[src/rtl/audio_codec_i2s_master.sv]
// WM8731-style I2S bus master: generates BCLK/LRCK, serializes ADC pairs, deserializes DAC pairs.
// Build option: define AUDIO_CODEC_LOOPBACK_EN to feed the receiver from the internal ADCDAT register.
module audio_codec_i2s_master #(
  parameter int BCLK_HALF_DIV = 8,
  parameter int DATA_WIDTH    = 24,
  parameter int SLOT_WIDTH    = 32
) (
  input  logic                  clk_clk,
  input  logic                  reset_reset_n,
  input  logic                  enable,
  input  logic [DATA_WIDTH-1:0] adc_left,
  input  logic [DATA_WIDTH-1:0] adc_right,
  input  logic                  adc_valid,
  output logic                  adc_ready,
  output logic                  adc_underrun,
  output logic [DATA_WIDTH-1:0] dac_left,
  output logic [DATA_WIDTH-1:0] dac_right,
  output logic                  dac_valid,
  output logic                  BCLK,
  output logic                  ADCLRCK,
  output logic                  DACLRCK,
  output logic                  ADCDAT,
  input  logic                  DACDAT
);

  localparam int DIV_W = $clog2(BCLK_HALF_DIV);
  localparam int BIT_W = $clog2(2 * SLOT_WIDTH);
  localparam logic [DIV_W-1:0] DIV_LAST = DIV_W'(BCLK_HALF_DIV - 1);
  localparam logic [BIT_W-1:0] BIT_LAST = BIT_W'(2 * SLOT_WIDTH - 1);
  localparam logic [BIT_W-1:0] SLOT_V   = BIT_W'(SLOT_WIDTH);
  localparam logic [BIT_W-1:0] DATA_V   = BIT_W'(DATA_WIDTH);
  localparam logic [BIT_W-1:0] ONE_V    = BIT_W'(1);

  typedef enum logic {IDLE, RUN} state_t;

  state_t                 state_reg, state_next;
  logic [DIV_W-1:0]       div_cnt_reg;
  logic [BIT_W-1:0]       bit_cnt_reg, bit_cnt_next;
  logic                   bclk_reg, lrck_reg, adcdat_reg;
  logic                   hold_full_reg, underrun_reg, dac_valid_reg;
  logic [DATA_WIDTH-1:0]  hold_left_reg, hold_right_reg;
  logic [DATA_WIDTH-1:0]  tx_left_reg, tx_right_reg;
  logic [DATA_WIDTH-1:0]  rx_left_reg, rx_right_reg, rx_left_next, rx_right_next;
  logic [DATA_WIDTH-1:0]  dac_left_reg, dac_right_reg;

  logic tc, rise_evt, fall_evt, frame_end, frame_start, xfer, rx_bit;
  logic [BIT_W-1:0] cur_k, nxt_k;
  logic cur_data, nxt_data, cur_right, nxt_right;

  function automatic logic [BIT_W-1:0] slot_idx(input logic [BIT_W-1:0] b);
    return (b >= SLOT_V) ? (b - SLOT_V) : b;
  endfunction

  assign tc           = (state_reg == RUN) && (div_cnt_reg == DIV_LAST);
  assign rise_evt     = tc && !bclk_reg;
  assign fall_evt     = tc && bclk_reg;
  assign frame_end    = (bit_cnt_reg == BIT_LAST);
  assign bit_cnt_next = frame_end ? '0 : bit_cnt_reg + 1'b1;
  assign cur_k        = slot_idx(bit_cnt_reg);
  assign nxt_k        = slot_idx(bit_cnt_next);
  assign cur_data     = (cur_k >= ONE_V) && (cur_k <= DATA_V);
  assign nxt_data     = (nxt_k >= ONE_V) && (nxt_k <= DATA_V);
  assign cur_right    = (bit_cnt_reg >= SLOT_V);
  assign nxt_right    = (bit_cnt_next >= SLOT_V);
  assign xfer         = adc_valid && !hold_full_reg;

`ifdef AUDIO_CODEC_LOOPBACK_EN
  assign rx_bit = adcdat_reg;
`else
  assign rx_bit = DACDAT;
`endif

  // A frame starts on leaving IDLE and on every bit counter wrap while enabled.
  always_comb begin
    state_next  = state_reg;
    frame_start = 1'b0;
    case (state_reg)
      IDLE: begin
        if (enable) begin
          state_next  = RUN;
          frame_start = 1'b1;
        end
      end
      RUN: begin
        if (fall_evt && frame_end) begin
          if (enable) frame_start = 1'b1;
          else        state_next  = IDLE;
        end
      end
      default: state_next = IDLE;
    endcase
  end

  always_ff @(posedge clk_clk or negedge reset_reset_n) begin
    if (!reset_reset_n) state_reg <= IDLE;
    else                state_reg <= state_next;
  end

  always_ff @(posedge clk_clk or negedge reset_reset_n) begin
    if (!reset_reset_n) begin
      div_cnt_reg <= '0;
      bclk_reg    <= 1'b0;
      bit_cnt_reg <= '0;
      lrck_reg    <= 1'b0;
      adcdat_reg  <= 1'b0;
    end else begin
      if (state_reg == RUN) div_cnt_reg <= tc ? '0 : div_cnt_reg + 1'b1;
      if (tc) bclk_reg <= !bclk_reg;
      if (fall_evt) begin
        bit_cnt_reg <= bit_cnt_next;
        lrck_reg    <= nxt_right;
        adcdat_reg  <= nxt_data ? (nxt_right ? tx_right_reg[DATA_WIDTH-1]
                                             : tx_left_reg[DATA_WIDTH-1]) : 1'b0;
      end
    end
  end

  // Transmit path: one-deep holding register, reloaded into the shifters at frame start.
  always_ff @(posedge clk_clk or negedge reset_reset_n) begin
    if (!reset_reset_n) begin
      hold_full_reg  <= 1'b0;
      hold_left_reg  <= '0;
      hold_right_reg <= '0;
      tx_left_reg    <= '0;
      tx_right_reg   <= '0;
      underrun_reg   <= 1'b0;
    end else begin
      underrun_reg  <= 1'b0;
      hold_full_reg <= xfer || (hold_full_reg && !frame_start);
      if (xfer) begin
        hold_left_reg  <= adc_left;
        hold_right_reg <= adc_right;
      end
      if (frame_start) begin
        if (hold_full_reg) begin
          tx_left_reg  <= hold_left_reg;
          tx_right_reg <= hold_right_reg;
        end else begin
          tx_left_reg  <= '0;
          tx_right_reg <= '0;
          underrun_reg <= 1'b1;
        end
      end else if (fall_evt && nxt_data) begin
        if (nxt_right) tx_right_reg <= tx_right_reg << 1;
        else           tx_left_reg  <= tx_left_reg << 1;
      end
    end
  end

  // Next-state shifters also cover SLOT_WIDTH = DATA_WIDTH+1, where the last data bit and the latch coincide.
  always_comb begin
    rx_left_next  = rx_left_reg;
    rx_right_next = rx_right_reg;
    if (rise_evt && cur_data) begin
      if (cur_right) rx_right_next = {rx_right_reg[DATA_WIDTH-2:0], rx_bit};
      else           rx_left_next  = {rx_left_reg[DATA_WIDTH-2:0], rx_bit};
    end
  end

  always_ff @(posedge clk_clk or negedge reset_reset_n) begin
    if (!reset_reset_n) begin
      rx_left_reg   <= '0;
      rx_right_reg  <= '0;
      dac_left_reg  <= '0;
      dac_right_reg <= '0;
      dac_valid_reg <= 1'b0;
    end else begin
      dac_valid_reg <= 1'b0;
      rx_left_reg   <= rx_left_next;
      rx_right_reg  <= rx_right_next;
      if (rise_evt && frame_end) begin
        dac_left_reg  <= rx_left_next;
        dac_right_reg <= rx_right_next;
        dac_valid_reg <= 1'b1;
      end
    end
  end

  assign adc_ready    = !hold_full_reg;
  assign adc_underrun = underrun_reg;
  assign dac_left     = dac_left_reg;
  assign dac_right    = dac_right_reg;
  assign dac_valid    = dac_valid_reg;
  assign BCLK         = bclk_reg;
  assign ADCLRCK      = lrck_reg;
  assign DACLRCK      = lrck_reg;
  assign ADCDAT       = adcdat_reg;

endmodule

[config.mk]
export PLATFORM = ihp-sg13g2
export DESIGN_NAME = audio_codec_i2s_master
export DESIGN_NICKNAME = d
export VERILOG_FILES = /design/src/rtl/audio_codec_i2s_master.sv
export SDC_FILE = /design/constraint.sdc
export NUM_CORES = 1
export LEC_CHECK = 0
export BUFFER_PORTS_ARGS = -buffer_cell sg13g2_buf_1
export CAP_MARGIN = 20
export CORE_ASPECT_RATIO = 1.1
export CORE_MARGIN = 18
export CORE_UTILIZATION = 58
export CTS_BUF_LIST = sg13g2_buf_4
export CTS_CLUSTER_SIZE = 4
export DETAILED_ROUTE_END_ITERATION = 10
export PLACE_DENSITY = 0.8
export SYNTH_ARGS = -nofsm -noshare
export SYNTH_HDL_FRONTEND = slang
export SYNTH_SLANG_ARGS = --single-unit
[constraint.sdc]
create_clock -name clk_clk -period 1.6 [get_ports clk_clk]
set_input_delay 0.32 -clock clk_clk [delete_from_list [all_inputs] [get_ports clk_clk]]
set_output_delay 0.32 -clock clk_clk [all_outputs]
set_load 0.05 [all_outputs]
# --- Yosys cells after proc, flatten, opt, wreduce, memory -nomap -nowiden ---
# Cells that the tools add are included.
op_classes:
  div: 0
  add_sub_neg: 4
  mux: 26
  n_mul: 0
  n_shift: 0
  bitwise_logic: 1
  n_lt_le_gt_ge: 6
  eq_ne: 3
  n_reduce_logical: 19
ops:
  columns: ["operator", "count"]
  rows:
  - ["$mux W24", 12]
  - ["$mux W6", 3]
  - ["$ge A6 B1 Y1 const B", 2]
  - ["$ge A6 B6 Y1 const B", 2]
  - ["$le A6 B5 Y1 const B", 2]
  - ["$sub A6 B6 Y6 const B", 2]
  - ["$logic_and A1 B1 Y1", 11]
  - ["$mux W1", 8]
  - ["$add A6 B1 Y6 const B", 1]
  - ["$eq A6 B6 Y1 const B", 1]
  - ["$pmux W1 S2", 2]
  - ["$reduce_and A2 Y1", 2]
  - ["$reduce_bool A2 Y1", 2]
  - ["$add A3 B1 Y3 const B", 1]
  - ["$eq A3 B3 Y1 const B", 1]
  - ["$logic_not A1 Y1", 3]
  - ["$mux W3", 1]
  - ["$ne A2 B2 Y1 const B", 1]
  - ["$logic_or A1 B1 Y1", 1]
  - ["$not A1 Y1", 1]
totals:
  mem_bits_rw: 0
  latch_bits: 0
  input_bits: 53
  rom_bits: 0
  mem_count: 0
  ff_bits: 208
  output_inout_bits: 55
  elab_cells: 76

# --- Logic depth before layout (Yosys ltp) ---
# Gate-level depths: netlist of run 1.
depth:
  ltp_word: 9
  mapped_depth: 9
  mapped_depth_nobuf: 5

# --- Least setup slack after synthesis of run 1 ---
# OpenSTA, ideal clock, no wires.
synth_path:
  path_type: "register to register"
  from: "reg bit_cnt_reg[5]"
  to: "reg dac_right_reg[10] (netlist: dac_right[10])"
  setup_ps: 123
  arrival_ps: 1264
  n_path_buf: 2
  synth_period_minus_slack_ps: 1388
  required_ps: 1477
  stages_incl_launch_ff: 7
  slack_ps: 212
  cell_sequence: "dfrbpq_1 nand3_1 or2_1 nor3_2 buf_8 buf_16 mux2_1"
synth_between:
  elab_chain_cells: 6
  elab_cells_between_ends: 11
  cone_classes: "1 x add/sub; 3 x order compare; 1 x eq/ne; 3 x mux; 3 x reduce/logical"
synth_rtl:
  columns: ["element", "line", "source"]
  rows:
  - ["start, declared", "38", "logic [BIT_W-1:0] bit_cnt_reg, bit_cnt_next;"]
  - ["start signal, assigned", "110", "bit_cnt_reg <= bit_cnt_next;"]
  - ["$sub A6 B6 Y6 or $ge A6 B6 Y1 (tied branches)", "51, 63", null]
  - ["$mux W6", "51", "return (b >= SLOT_V) ? (b - SLOT_V) : b;"]
  - ["$ge A6 B1 Y1 or $le A6 B5 Y1 (tied branches)", "61", "assign cur_data = (cur_k >= ONE_V) && (cur_k <= DATA_V);"]
  - ["$logic_and A1 B1 Y1", "61", null]
  - ["$logic_and A1 B1 Y1", "154", "if (rise_evt && cur_data) begin"]
  - ["$mux W24", "154", null]
  - ["end signal, assigned", "173", "dac_right_reg <= rx_right_next;"]
  - ["end, declared", "44", "logic [DATA_WIDTH-1:0] dac_left_reg, dac_right_reg;"]
# Several ways; a longest one is shown, not always the timed one.
# A chain may end at the register's enable or synchronous reset.

# --- Final worst setup path of run 1 ---
layout_path:
  from: "reg state_reg"
  to: "reg tx_right_reg[16]"
layout_between:
  elab_chain_cells: 7
  elab_cells_between_ends: 11
  cone_classes: "3 x mux; 1 x bitwise; 7 x reduce/logical"
layout_rtl:
  columns: ["element", "line", "source"]
  rows:
  - ["start, declared", "36", "state_t state_reg, state_next;"]
  - ["start signal, assigned", "96", "else state_reg <= state_next;"]
  - ["$logic_and A1 B1 Y1", "54", "assign tc = (state_reg == RUN) && (div_cnt_reg == DIV_LAST);"]
  - ["$logic_and A1 B1 Y1", "56", "assign fall_evt = tc && bclk_reg;"]
  - ["$logic_and A1 B1 Y1", "85", "if (fall_evt && frame_end) begin"]
  - ["$mux W1", "85", null]
  - ["$pmux W1 S2", "77", "case (state_reg)"]
  - ["$reduce_bool A2 Y1 (no line)", null, null]
  - ["$reduce_and A2 Y1 (no line)", null, null]
  - ["end signal, assigned", "137", "tx_right_reg <= hold_right_reg;"]
  - ["end signal, assigned", "144", "if (nxt_right) tx_right_reg <= tx_right_reg << 1;"]
  - ["end, declared", "42", "logic [DATA_WIDTH-1:0] tx_left_reg, tx_right_reg;"]
# Several ways; a longest one is shown, not always the timed one.

==> results.ini, run 1 <==
[yosys]
ys_warn_count = 1
post-synth-top-count-cell = dfrbpq_1
yosys_most_used_dff = dfrbpq_1
synth_area_per_cell_sq_um = 24.6
syn_nets = 695
yosysTopAreaCell = dfrbpq_1
synth_top_area_share_pct = 64.3
netlist_instances = 642
synthTopCellsByArea = dfrbpq_1, mux2_1, nand3_1, nand2_1, buf_8
seq_area_frac_synth_pct = 64.3
synth.distinct_cells = 27
synth_commonest_cells = dfrbpq_1, mux2_1, nand2_1
synth_area_sq_um = 15800
synth-seq-cells = 207

[route]
wl_metal2_mm = 12.7
routedWlPerCell_microns = 26.9
dr.pass1.iters = 4
wl_metal4_microns = 486
drt_iter0_markers = 197
vias = 5270
routed_wl_mm = 23.5
wl_metal3_mm = 10.2
drc = 0
post_drt_via_cell_ratio = 6.04
postRouteAntennaNets = 0

[clock_network]
postCtsSetupRepairBufs = 0
hold_buffers = 0
cts_root_buffer = buf_4
clk_pin_slew_ps = 40
cts-htree-levels = 3
numClockSinks = 207
clockBufferDepth = 3
cts_buffers = 61
clock_latency_ps = 380
cts_tree = built
cts-resized-gates = 0

[worst_hold_path]
holdCritPathClass = in2reg
hold_depth = 2

[critical_path]
max_stage_delay_ps = 250
reg2reg_depth = 6
r2r-start = state_reg$_DFF_PN0_
critical_path.endpoint_type = flop
criticalPathCategory = reg2reg
critPathArrivalTime_ps = 1690
required_ps = 1840
startpoint_type = flop
crit_slowest_cell = dfrbpq_1
worstPathMaxFanout = 8
rr_endpoint = tx_right_reg[16]$_DFFE_PN0P_
cp_cell_sequence = nand4_1, nor4_2, or2_1, buf_1, nand3_1, a22oi_1
startpoint = state_reg$_DFF_PN0_
rrSetupSlack_ps = 160
crit_path_end = tx_right_reg[16]$_DFFE_PN0P_

[floorplanning]
initial_core_util_pct = 59.1
num_rows = 45
core_area_sq_um = 26700
io_pins = 108
dieWidth_microns = 193
die_y_microns = 209
dieArea_sq_um = 40400
taps = 0

[grt]
grt_max_degree = 9
grt_first_pass_wirelength_mm = 38.1
antenna_found_initial = 0
grtUsageTotal_pct = 7.86
grt-ovfl-total = 0
grt_pass1_vias = 5822

[timing]
fin_crit_ps = 1440
setup_viol = 0
finalCritPeriodShare_pct = 90.2
drv_slew = 0
hold_violations = 0
rsz0062_at_grt = false
tns_ps = 0
drv_fanout = 0
fin_skew_ps = 15.1
tightest_slew_ps = 353
max_slew_margin_pct = 85.9
clock.fmax_mhz = 693

[placed_design]
dpl_cell_area_sq_um = 16900
numPortBuffers = 107
gp_congestion = 0.529
hpwl_mm = 17.7

[power]
p_leak_nw = 675
power.density_nw_per_um2 = 614
p_int_w = 0.00936
power_frac_comb_pct = 4.3
switching_share_pct = 14.5
p_switching_w = 0.00159
power_frac_seq_pct = 71.0
p_clk_share_pct = 24.7
peakVddDrop_v = 0.00993

[layout]
syn_to_final_growth_pct = 12.9
drive_above_1_share_pct = 11.2
final_core_utilization_pct = 66.7
fin_nets = 923
diodes = 0
postLayoutCellArea_sq_um = 17800

[job]
maxCapViolCount = 0

[outcome]
outcome = complete, no violations

power by group through the flow:
stage	Combinational (W)	Sequential, W	Clock (W)
after global routing	0.000516	0.00782	0.00297
after floorplan	0.000296	0.00777	0
after global placement	0.000445	0.00784	0
final	0.000471	0.00777	0.00270
after CTS	0.000473	0.00778	0.00274
after detailed placement	0.000468	0.00786	0
per-layer routing:
metal / GRT usage [%] / share of wire (%) / vias to the layer above
Metal1: - / - / 2860
Metal2: 19.7 / 54 / 2328
Metal3: 12.3 / 44 / 82
Metal4: 0.0319 / 2.1 / 0
Metal5: 0 / 0 / -
stage by stage:
| step | power [W] | hold WS (ps) | instances | worst slack, ps |
|---|---|---|---|---|
| 2_1_floorplan | 0.00806 | 261 | 642 | 212 |
| 3_3_place_gp | 0.00829 | 274 | 805 | 186 |
| 3_5_place_dp | 0.00832 | 285 | 807 | 155 |
| 4_1_cts | 0.0110 | 98.5 | 873 | 155 |
| 5_1_grt | 0.0113 | 75.3 | 873 | 5.73 |
| 6_report | 0.0109 | 124 | 873 | 157 |
kinds of logic (layout without fill, tap and decap cells):
logic type / after synthesis / count (layout) / synth area share, %
mux: 168 / 168 / 19.3
xor+xnor: 10 / 10 / 0.920
simple gates: 130 / 130 / 7.00
buf+inv: 74 / 305 / 5.15
compound gates: 53 / 53 / 3.33
flops: 207 / 207 / 64.3
worst max-delay path: cells and delay by family, from the launching register on:
family	cells	cell delay, ps
DFF	1	250
and+or+nand+nor	4	750
buffers and inverters	1	210
AOI/OAI and AO/OA	1	110
how the worst min path moves through the flow:
| stage | start | end | slack, ps |
|---|---|---|---|
| after floorplan | tx_right_reg[0]$_DFFE_PN0P_ | tx_right_reg[0]$_DFFE_PN0P_ | 260 |
| after global routing | adc_left[18] | hold_left_reg[18]$_DFFE_PN0P_ | 80 |
| after CTS | adc_left[18] | hold_left_reg[18]$_DFFE_PN0P_ | 100 |
| final | adc_left[19] | hold_left_reg[19]$_DFFE_PN0P_ | 120 |
| after detailed placement | tx_right_reg[0]$_DFFE_PN0P_ | tx_right_reg[0]$_DFFE_PN0P_ | 290 |
| after global placement | tx_right_reg[0]$_DFFE_PN0P_ | tx_right_reg[0]$_DFFE_PN0P_ | 270 |
layout by cell type (no fill, tap or decap), types with 2 or more instances in the layout:
master,n
a22oi_1,23
nand2_1,56
nand3_1,55
buf_2,16
or2_1,2
mux2_1,168
o21ai_1,4
xor2_1,2
buf_8,9
buf_4,71
xnor2_1,8
nor2b_1,2
nand4_1,3
buf_1,182
and2_1,2
a21oi_1,25
nor2_1,4
dfrbpq_1,207
inv_1,27
area by class of cell:
class	count	area [sq um]
inverters	26	142
multi-input cells	361	4820
fillers	1167	8880
clock buffers	65	943
repair buffers	213	1770
clock inverters	1	5.44
flip-flops and latches	207	10100
(Power assumes the default switching activity.)
==> run 2, diff against run 1 <==
--- a/config.mk
+++ b/config.mk
@@ -14,6 +14,7 @@
 export CTS_CLUSTER_SIZE = 4
 export DETAILED_ROUTE_END_ITERATION = 10
 export PLACE_DENSITY = 0.8
+export SETUP_SLACK_MARGIN = 0.5
 export SYNTH_ARGS = -nofsm -noshare
 export SYNTH_HDL_FRONTEND = slang
 export SYNTH_SLANG_ARGS = --single-unit
==> run 2 against run 1 <==
Against the previous run:
- count of clock-buffer cells in the layout is the same
- power is 0.77% higher
- clock skew is 6.5 ps higher
- critical endpoint is now tx_right_reg[17]$_DFFE_PN0P_
- largest power group unchanged
- final cell count up 7.1%
- sequential share of layout area decreased by 6.2 points
==> results.ini, run 2 (same netlist as run 1, synthesis figures left out) <==
[clock_network]
clock_latency_ps = 400
cts_buffers = 61
cts_root_buffer = buf_4
cts_tree = built
clk_pin_slew_ps = 40
cts-htree-levels = 3
numClockSinks = 207
clockBufferDepth = 3

[timing]
drv_slew = 0
finalCritPeriodShare_pct = 81.9
setup_viol = 0
rsz0062_at_grt = true
tns_ps = 0
clock.fmax_mhz = 763
fin_crit_ps = 1310
max_slew_margin_pct = 88.6
hold_violations = 0
tightest_slew_ps = 285
drv_fanout = 0
fin_skew_ps = 21.6

[critical_path]
worstPathMaxFanout = 8
crit_slowest_cell = dfrbpq_2
max_stage_delay_ps = 190
critPathArrivalTime_ps = 1550
required_ps = 1840
startpoint_type = flop
criticalPathCategory = reg2reg
cp_cell_sequence = nand4_1, buf_4, nor4_2, or2_2, buf_8, buf_16, nand3_1, a22oi_1
critical_path.endpoint_type = flop

[layout]
fin_nets = 979
seqCellArea_sq_um = 10200
layout_common_cells = dfrbpq_1, mux2_1, buf_1
final_core_utilization_pct = 75.1
diodes = 0
syn_to_final_growth_pct = 27.1
drive_above_1_share_pct = 25.3
layout_commonest_cell = dfrbpq_1
fillCellCount = 945
multi_input_area_sq_um = 4870

[power]
p_switching_w = 0.00165
switching_share_pct = 14.9
p_leak_nw = 619
power.total_w = 0.0110
power.density_nw_per_um2 = 550
p_int_w = 0.00938
power_frac_seq_pct = 70.5
peakVddDrop_v = 0.00481
p_clk_share_pct = 25.1
power_frac_comb_pct = 4.4

[route]
routedWlPerCell_microns = 29.3
drc = 0
postRouteAntennaNets = 0
routed_wl_mm = 27.4
dr.pass1.iters = 4
vias = 5732
drt_iter0_markers = 310
post_drt_via_cell_ratio = 6.13

[floorplanning]
core_area_sq_um = 26700
initial_core_util_pct = 59.1
dieWidth_microns = 193
io_pins = 108
dieArea_sq_um = 40400
die_y_microns = 209
num_rows = 45
taps = 0

[grt]
grtUsageTotal_pct = 8.60
grt_first_pass_wirelength_mm = 41.4
grt_pass1_vias = 6042
antenna_found_initial = 0
grt_max_degree = 9
grt-ovfl-total = 0

[outcome]
outcome = complete, no violations

[worst_hold_path]
holdCritPathClass = in2reg

[placed_design]
hpwl_mm = 18.2
numPortBuffers = 107
gp_congestion = 0.518

[job]
maxCapViolCount = 0

run 2: path summary, 6_finish.rpt:
check	endpoint	slack, ps	cells after the start	startpoint
max	tx_right_reg[17]$_DFFE_PN0P_	290	8	div_cnt_reg[1]$_DFFE_PN0P_
max reg2reg	tx_right_reg[17]$_DFFE_PN0P_	290	8	div_cnt_reg[1]$_DFFE_PN0P_
min in group asynchronous	hold_right_reg[8]$_DFFE_PN0P_	350	1	reset_reset_n
min reg2reg	tx_left_reg[4]$_DFFE_PN0P_	290	2	hold_left_reg[4]$_DFFE_PN0P_
min	hold_right_reg[7]$_DFFE_PN0P_	120	2	adc_right[7]
max in group asynchronous	dac_left[3]$_DFFE_PN0P_	730	4	reset_reset_n
run 2: power by group through the flow:
stage / logic (W) / registers (W) / clock network (W)
after floorplan: 0.000296 / 0.00777 / 0
after global placement: 0.000444 / 0.00785 / 0
after detailed placement: 0.000461 / 0.00786 / 0
after CTS: 0.000473 / 0.00779 / 0.00275
after global routing: 0.000529 / 0.00782 / 0.00303
final: 0.000484 / 0.00778 / 0.00277
run 2: metrics by stage:
step | std cells | setup WS, ps | hold WS, ps | cell area, sq um
floorplan | 642 | 328 | 267 | 16000
global placement | 808 | 142 | 279 | 16800
detailed placement | 808 | 119 | 286 | 16800
CTS | 925 | 344 | 104 | 19000
global route | 935 | 220 | 73.8 | 20100
finish | 935 | 290 | 125 | 20100
run 2: what timing repair did:
| action | in CTS | in global routing |
|---|---|---|
| setup buffers | 45 | 10 |
| resized for setup | 147 | 132 |
| hold buffers | 0 | 0 |
| pin swaps | 18 | 10 |
| endpoints found under the setup margin | 205 | 232 |
run 2: worst max-delay path: cells and delay by family (launching register included):
kind,cells,cell delay [ps]
buf+inv,3,280
compound gates,1,110
simple gates,4,590
flops,1,190
run 2: cell type report:
class                           instances  area share, %
Sequential cell                       207           50.7
Multi-Input combinational cell        361           24.3
Timing Repair Buffer                  269           19.3
Clock buffer                           65           4.70
Inverter                               26          0.769
Clock inverter                          7          0.190
run 2: layer usage:
metal | global-route usage [%] | wire length, microns | vias to the layer above
Metal1 | - | - | 2989
Metal2 | 22.2 | 15500 | 2633
Metal3 | 12.9 | 11200 | 110
Metal4 | 0.0426 | 680 | 0
Metal5 | 0 | 0 | -
==> run 3, diff against run 2 <==
--- a/config.mk
+++ b/config.mk
@@ -5,11 +5,12 @@
 export SDC_FILE = /design/constraint.sdc
 export NUM_CORES = 1
 export LEC_CHECK = 0
+export ABC_AREA = 1
 export BUFFER_PORTS_ARGS = -buffer_cell sg13g2_buf_1
 export CAP_MARGIN = 20
 export CORE_ASPECT_RATIO = 1.1
 export CORE_MARGIN = 18
-export CORE_UTILIZATION = 58
+export CORE_UTILIZATION = 59
 export CTS_BUF_LIST = sg13g2_buf_4
 export CTS_CLUSTER_SIZE = 4
 export DETAILED_ROUTE_END_ITERATION = 10
==> constraint.sdc (replaced) <==
create_clock -name clk_clk -period 1.3 [get_ports clk_clk]
set_input_delay 0.26 -clock clk_clk [delete_from_list [all_inputs] [get_ports clk_clk]]
set_output_delay 0.26 -clock clk_clk [all_outputs]
set_load 0.05 [all_outputs]
==> run 3 against run 2 <==
Against the previous run:
- the run now ends with negative setup slack unresolved
- register-to-register slack lost 390 ps
- non-clock buffer count rose by 111
- routed wire length up 38%
- combinational power decreased by 58%
- clock skew is 4.1 ps lower
- critical path type unchanged
==> results.ini, run 3 <==
[clock_network]
clockBufferDepth = 3
clk_pin_slew_ps = 40
cts_buffers = 61
cts_root_buffer = buf_4
cts_tree = built
numClockSinks = 207
clock_latency_ps = 390
hold_buffers = 0
cts-htree-levels = 3

[grt]
grt-ovfl-total = 0
grt_max_degree = 9
grt_pass1_vias = 7854
antenna_found_initial = 0
grtUsageTotal_pct = 10.1
grt_first_pass_wirelength_mm = 50.6

[route]
wl_metal2_mm = 21.5
dr.pass1.iters = 5
post_drt_via_cell_ratio = 6.35
vias = 8278
routed_wl_mm = 37.7
wl_metal4_mm = 1.92
drc = 0
drt_iter0_markers = 590
routedWlPerCell_microns = 28.9
postRouteAntennaNets = 0
wl_metal3_mm = 14.3

[layout]
multi_input_area_sq_um = 6030
syn_to_final_growth_pct = 38.0
fillCellCount = 873
fin_nets = 1336
instances_no_fill = 1303
drive_above_1_share_pct = 34.2
seqCellArea_sq_um = 10200
layout_commonest_cell = buf_1
layout_common_cells = buf_1, dfrbpq_1, buf_8
diodes = 0

[power]
p_leak_nw = 545
power.density_nw_per_um2 = 532
power.total_w = 0.0123
peakVddDrop_v = 0.00729

[floorplanning]
io_pins = 108
dieWidth_microns = 197
initial_core_util_pct = 60.3
dieArea_sq_um = 41900
die_y_microns = 213
num_rows = 46
taps = 0
core_area_sq_um = 27900

[placed_design]
numPortBuffers = 107
gp_congestion = 0.521
hpwl_mm = 21.2
numPlacedInstances = 1116

[critical_path]
critPathArrivalTime_ps = 1640
criticalPathCategory = reg2reg
required_ps = 1550
worstPathMaxFanout = 8
critical_path.endpoint_type = flop
startpoint_type = flop

[yosys]
syn_nets = 964
seq_area_frac_synth_pct = 60.4
synth_commonest_cells = dfrbpq_1, nand2_1, nand4_1
yosys_most_used_dff = dfrbpq_1
ys_warn_count = 1
synth.distinct_cells = 24
post-synth-top-count-cell = dfrbpq_1
synth_area_sq_um = 16800
netlist_instances = 911
synth-seq-cells = 207
synth_area_per_cell_sq_um = 18.4
yosysTopAreaCell = dfrbpq_1
synthTopCellsByArea = dfrbpq_1, nand2_1, nand4_1, mux2_1, nand3_1
synth_top_area_share_pct = 60.4

[timing]
fin_crit_ps = 1400
hold_violations = 0
drv_slew = 0
tightest_slew_ps = 231
drv_fanout = 0
rsz0062_at_grt = true
setup_viol = 63
fin_skew_ps = 17.4
setup_slack_ps = -97.3
finalCritPeriodShare_pct = 107
clock.fmax_mhz = 716
max_slew_margin_pct = 90.8

[outcome]
failed_checks = negative setup slack
outcome = finished with violations

[worst_hold_path]
holdCritPathClass = in2reg

[job]
maxCapViolCount = 0

## run 3: cell types whose count changed after synthesis, moves of 13 or more
cell / delta
a21oi_1: +24
a22oi_1: -23
and2_1: +46
buf_2: +13
inv_1: +32
mux2_1: -120
nand2_1: +92
nand4_1: +91
nor2_1: +45
o21ai_1: +50
## run 3: where the power goes
group / internal [W] / total (W) / switching [W]
logic: 0.0000726 / 0.000204 / 0.000131
clock network: 0.00186 / 0.00355 / 0.00169
registers: 0.00857 / 0.00857 / 0.000000348
## run 3: cells by family (layout without fill, tap and decap cells)
family / count (synthesis) / after routing / synth area share [%]
AOI/OAI and AO/OA: 104 / 104 / 5.65
xor gates and xnor gates: 5 / 5 / 0.432
buffers and inverters: 130 / 522 / 6.76
DFF: 207 / 207 / 60.4
muxes: 48 / 48 / 5.18
and+or+nand+nor: 417 / 417 / 21.6
## run 3: per-layer routing
layer | global-route usage, % | vias up | part of all wire, %
Metal5 | 0 | - | 0.029
Metal4 | 0.278 | 4 | 5.1
Metal3 | 14.5 | 335 | 38
Metal2 | 27.2 | 3912 | 57
Metal1 | - | 4027 | -
## run 3: path summary, 6_finish.rpt
path                       depth (start not counted)  slack [ps]                       endpoint                       start
setup / recovery                                  11        -100   tx_right_reg[14]$_DFFE_PN0P_  div_cnt_reg[0]$_DFFE_PN0P_
hold reg to reg                                    1         300     div_cnt_reg[2]$_DFFE_PN0P_  div_cnt_reg[2]$_DFFE_PN0P_
min in group asynchronous                          1         180  hold_left_reg[15]$_DFFE_PN0P_               reset_reset_n
setup reg to reg                                  11        -100   tx_right_reg[14]$_DFFE_PN0P_  div_cnt_reg[0]$_DFFE_PN0P_
max in group asynchronous                          4         600      dac_right[17]$_DFFE_PN0P_               reset_reset_n
hold / removal                                     2          60  hold_left_reg[15]$_DFFE_PN0P_                adc_left[15]
## run 3: area by class of cell
class / count / share of cell area, %
Sequential cell: 207 / 44.2
Multi-Input combinational cell: 574 / 26.0
Timing Repair Buffer: 380 / 23.8
Clock buffer: 65 / 4.07
Inverter: 59 / 1.50
Clock inverter: 18 / 0.423
## run 3: worst max-delay path, stage by stage (launching register included)
cell	delay, ps
dfrbpq_1	190
nand3_1	100
buf_1	90
buf_2	80
nor3_2	150
nand2_2	80
nand2_2	60
buf_8	100
buf_16	80
buf_8	70
nand4_1	170
a21oi_2	120
## run 3: repair_timing
item | in CTS | in global routing
cloned | 0 | 0
setup endpoints to repair | 254 | 255
resized for setup | 232 | 230
pin swaps | 49 | 71
setup buffers | 52 | 52
## run 3: through the flow
stage               instance area, sq um  util (%)  setup WS [ps]  TNS [ps]  hold slack (ps)
floorplan                          17100         -            141         0              260
global route                       23200      83.1           -210    -12900             16.0
detailed placement                 18600      66.8          -39.1      -140              273
finish                             23200      83.1          -97.3     -2890             58.5
CTS                                21300      76.5           32.1         0             44.3
global placement                   18600      66.8           37.5         0              273
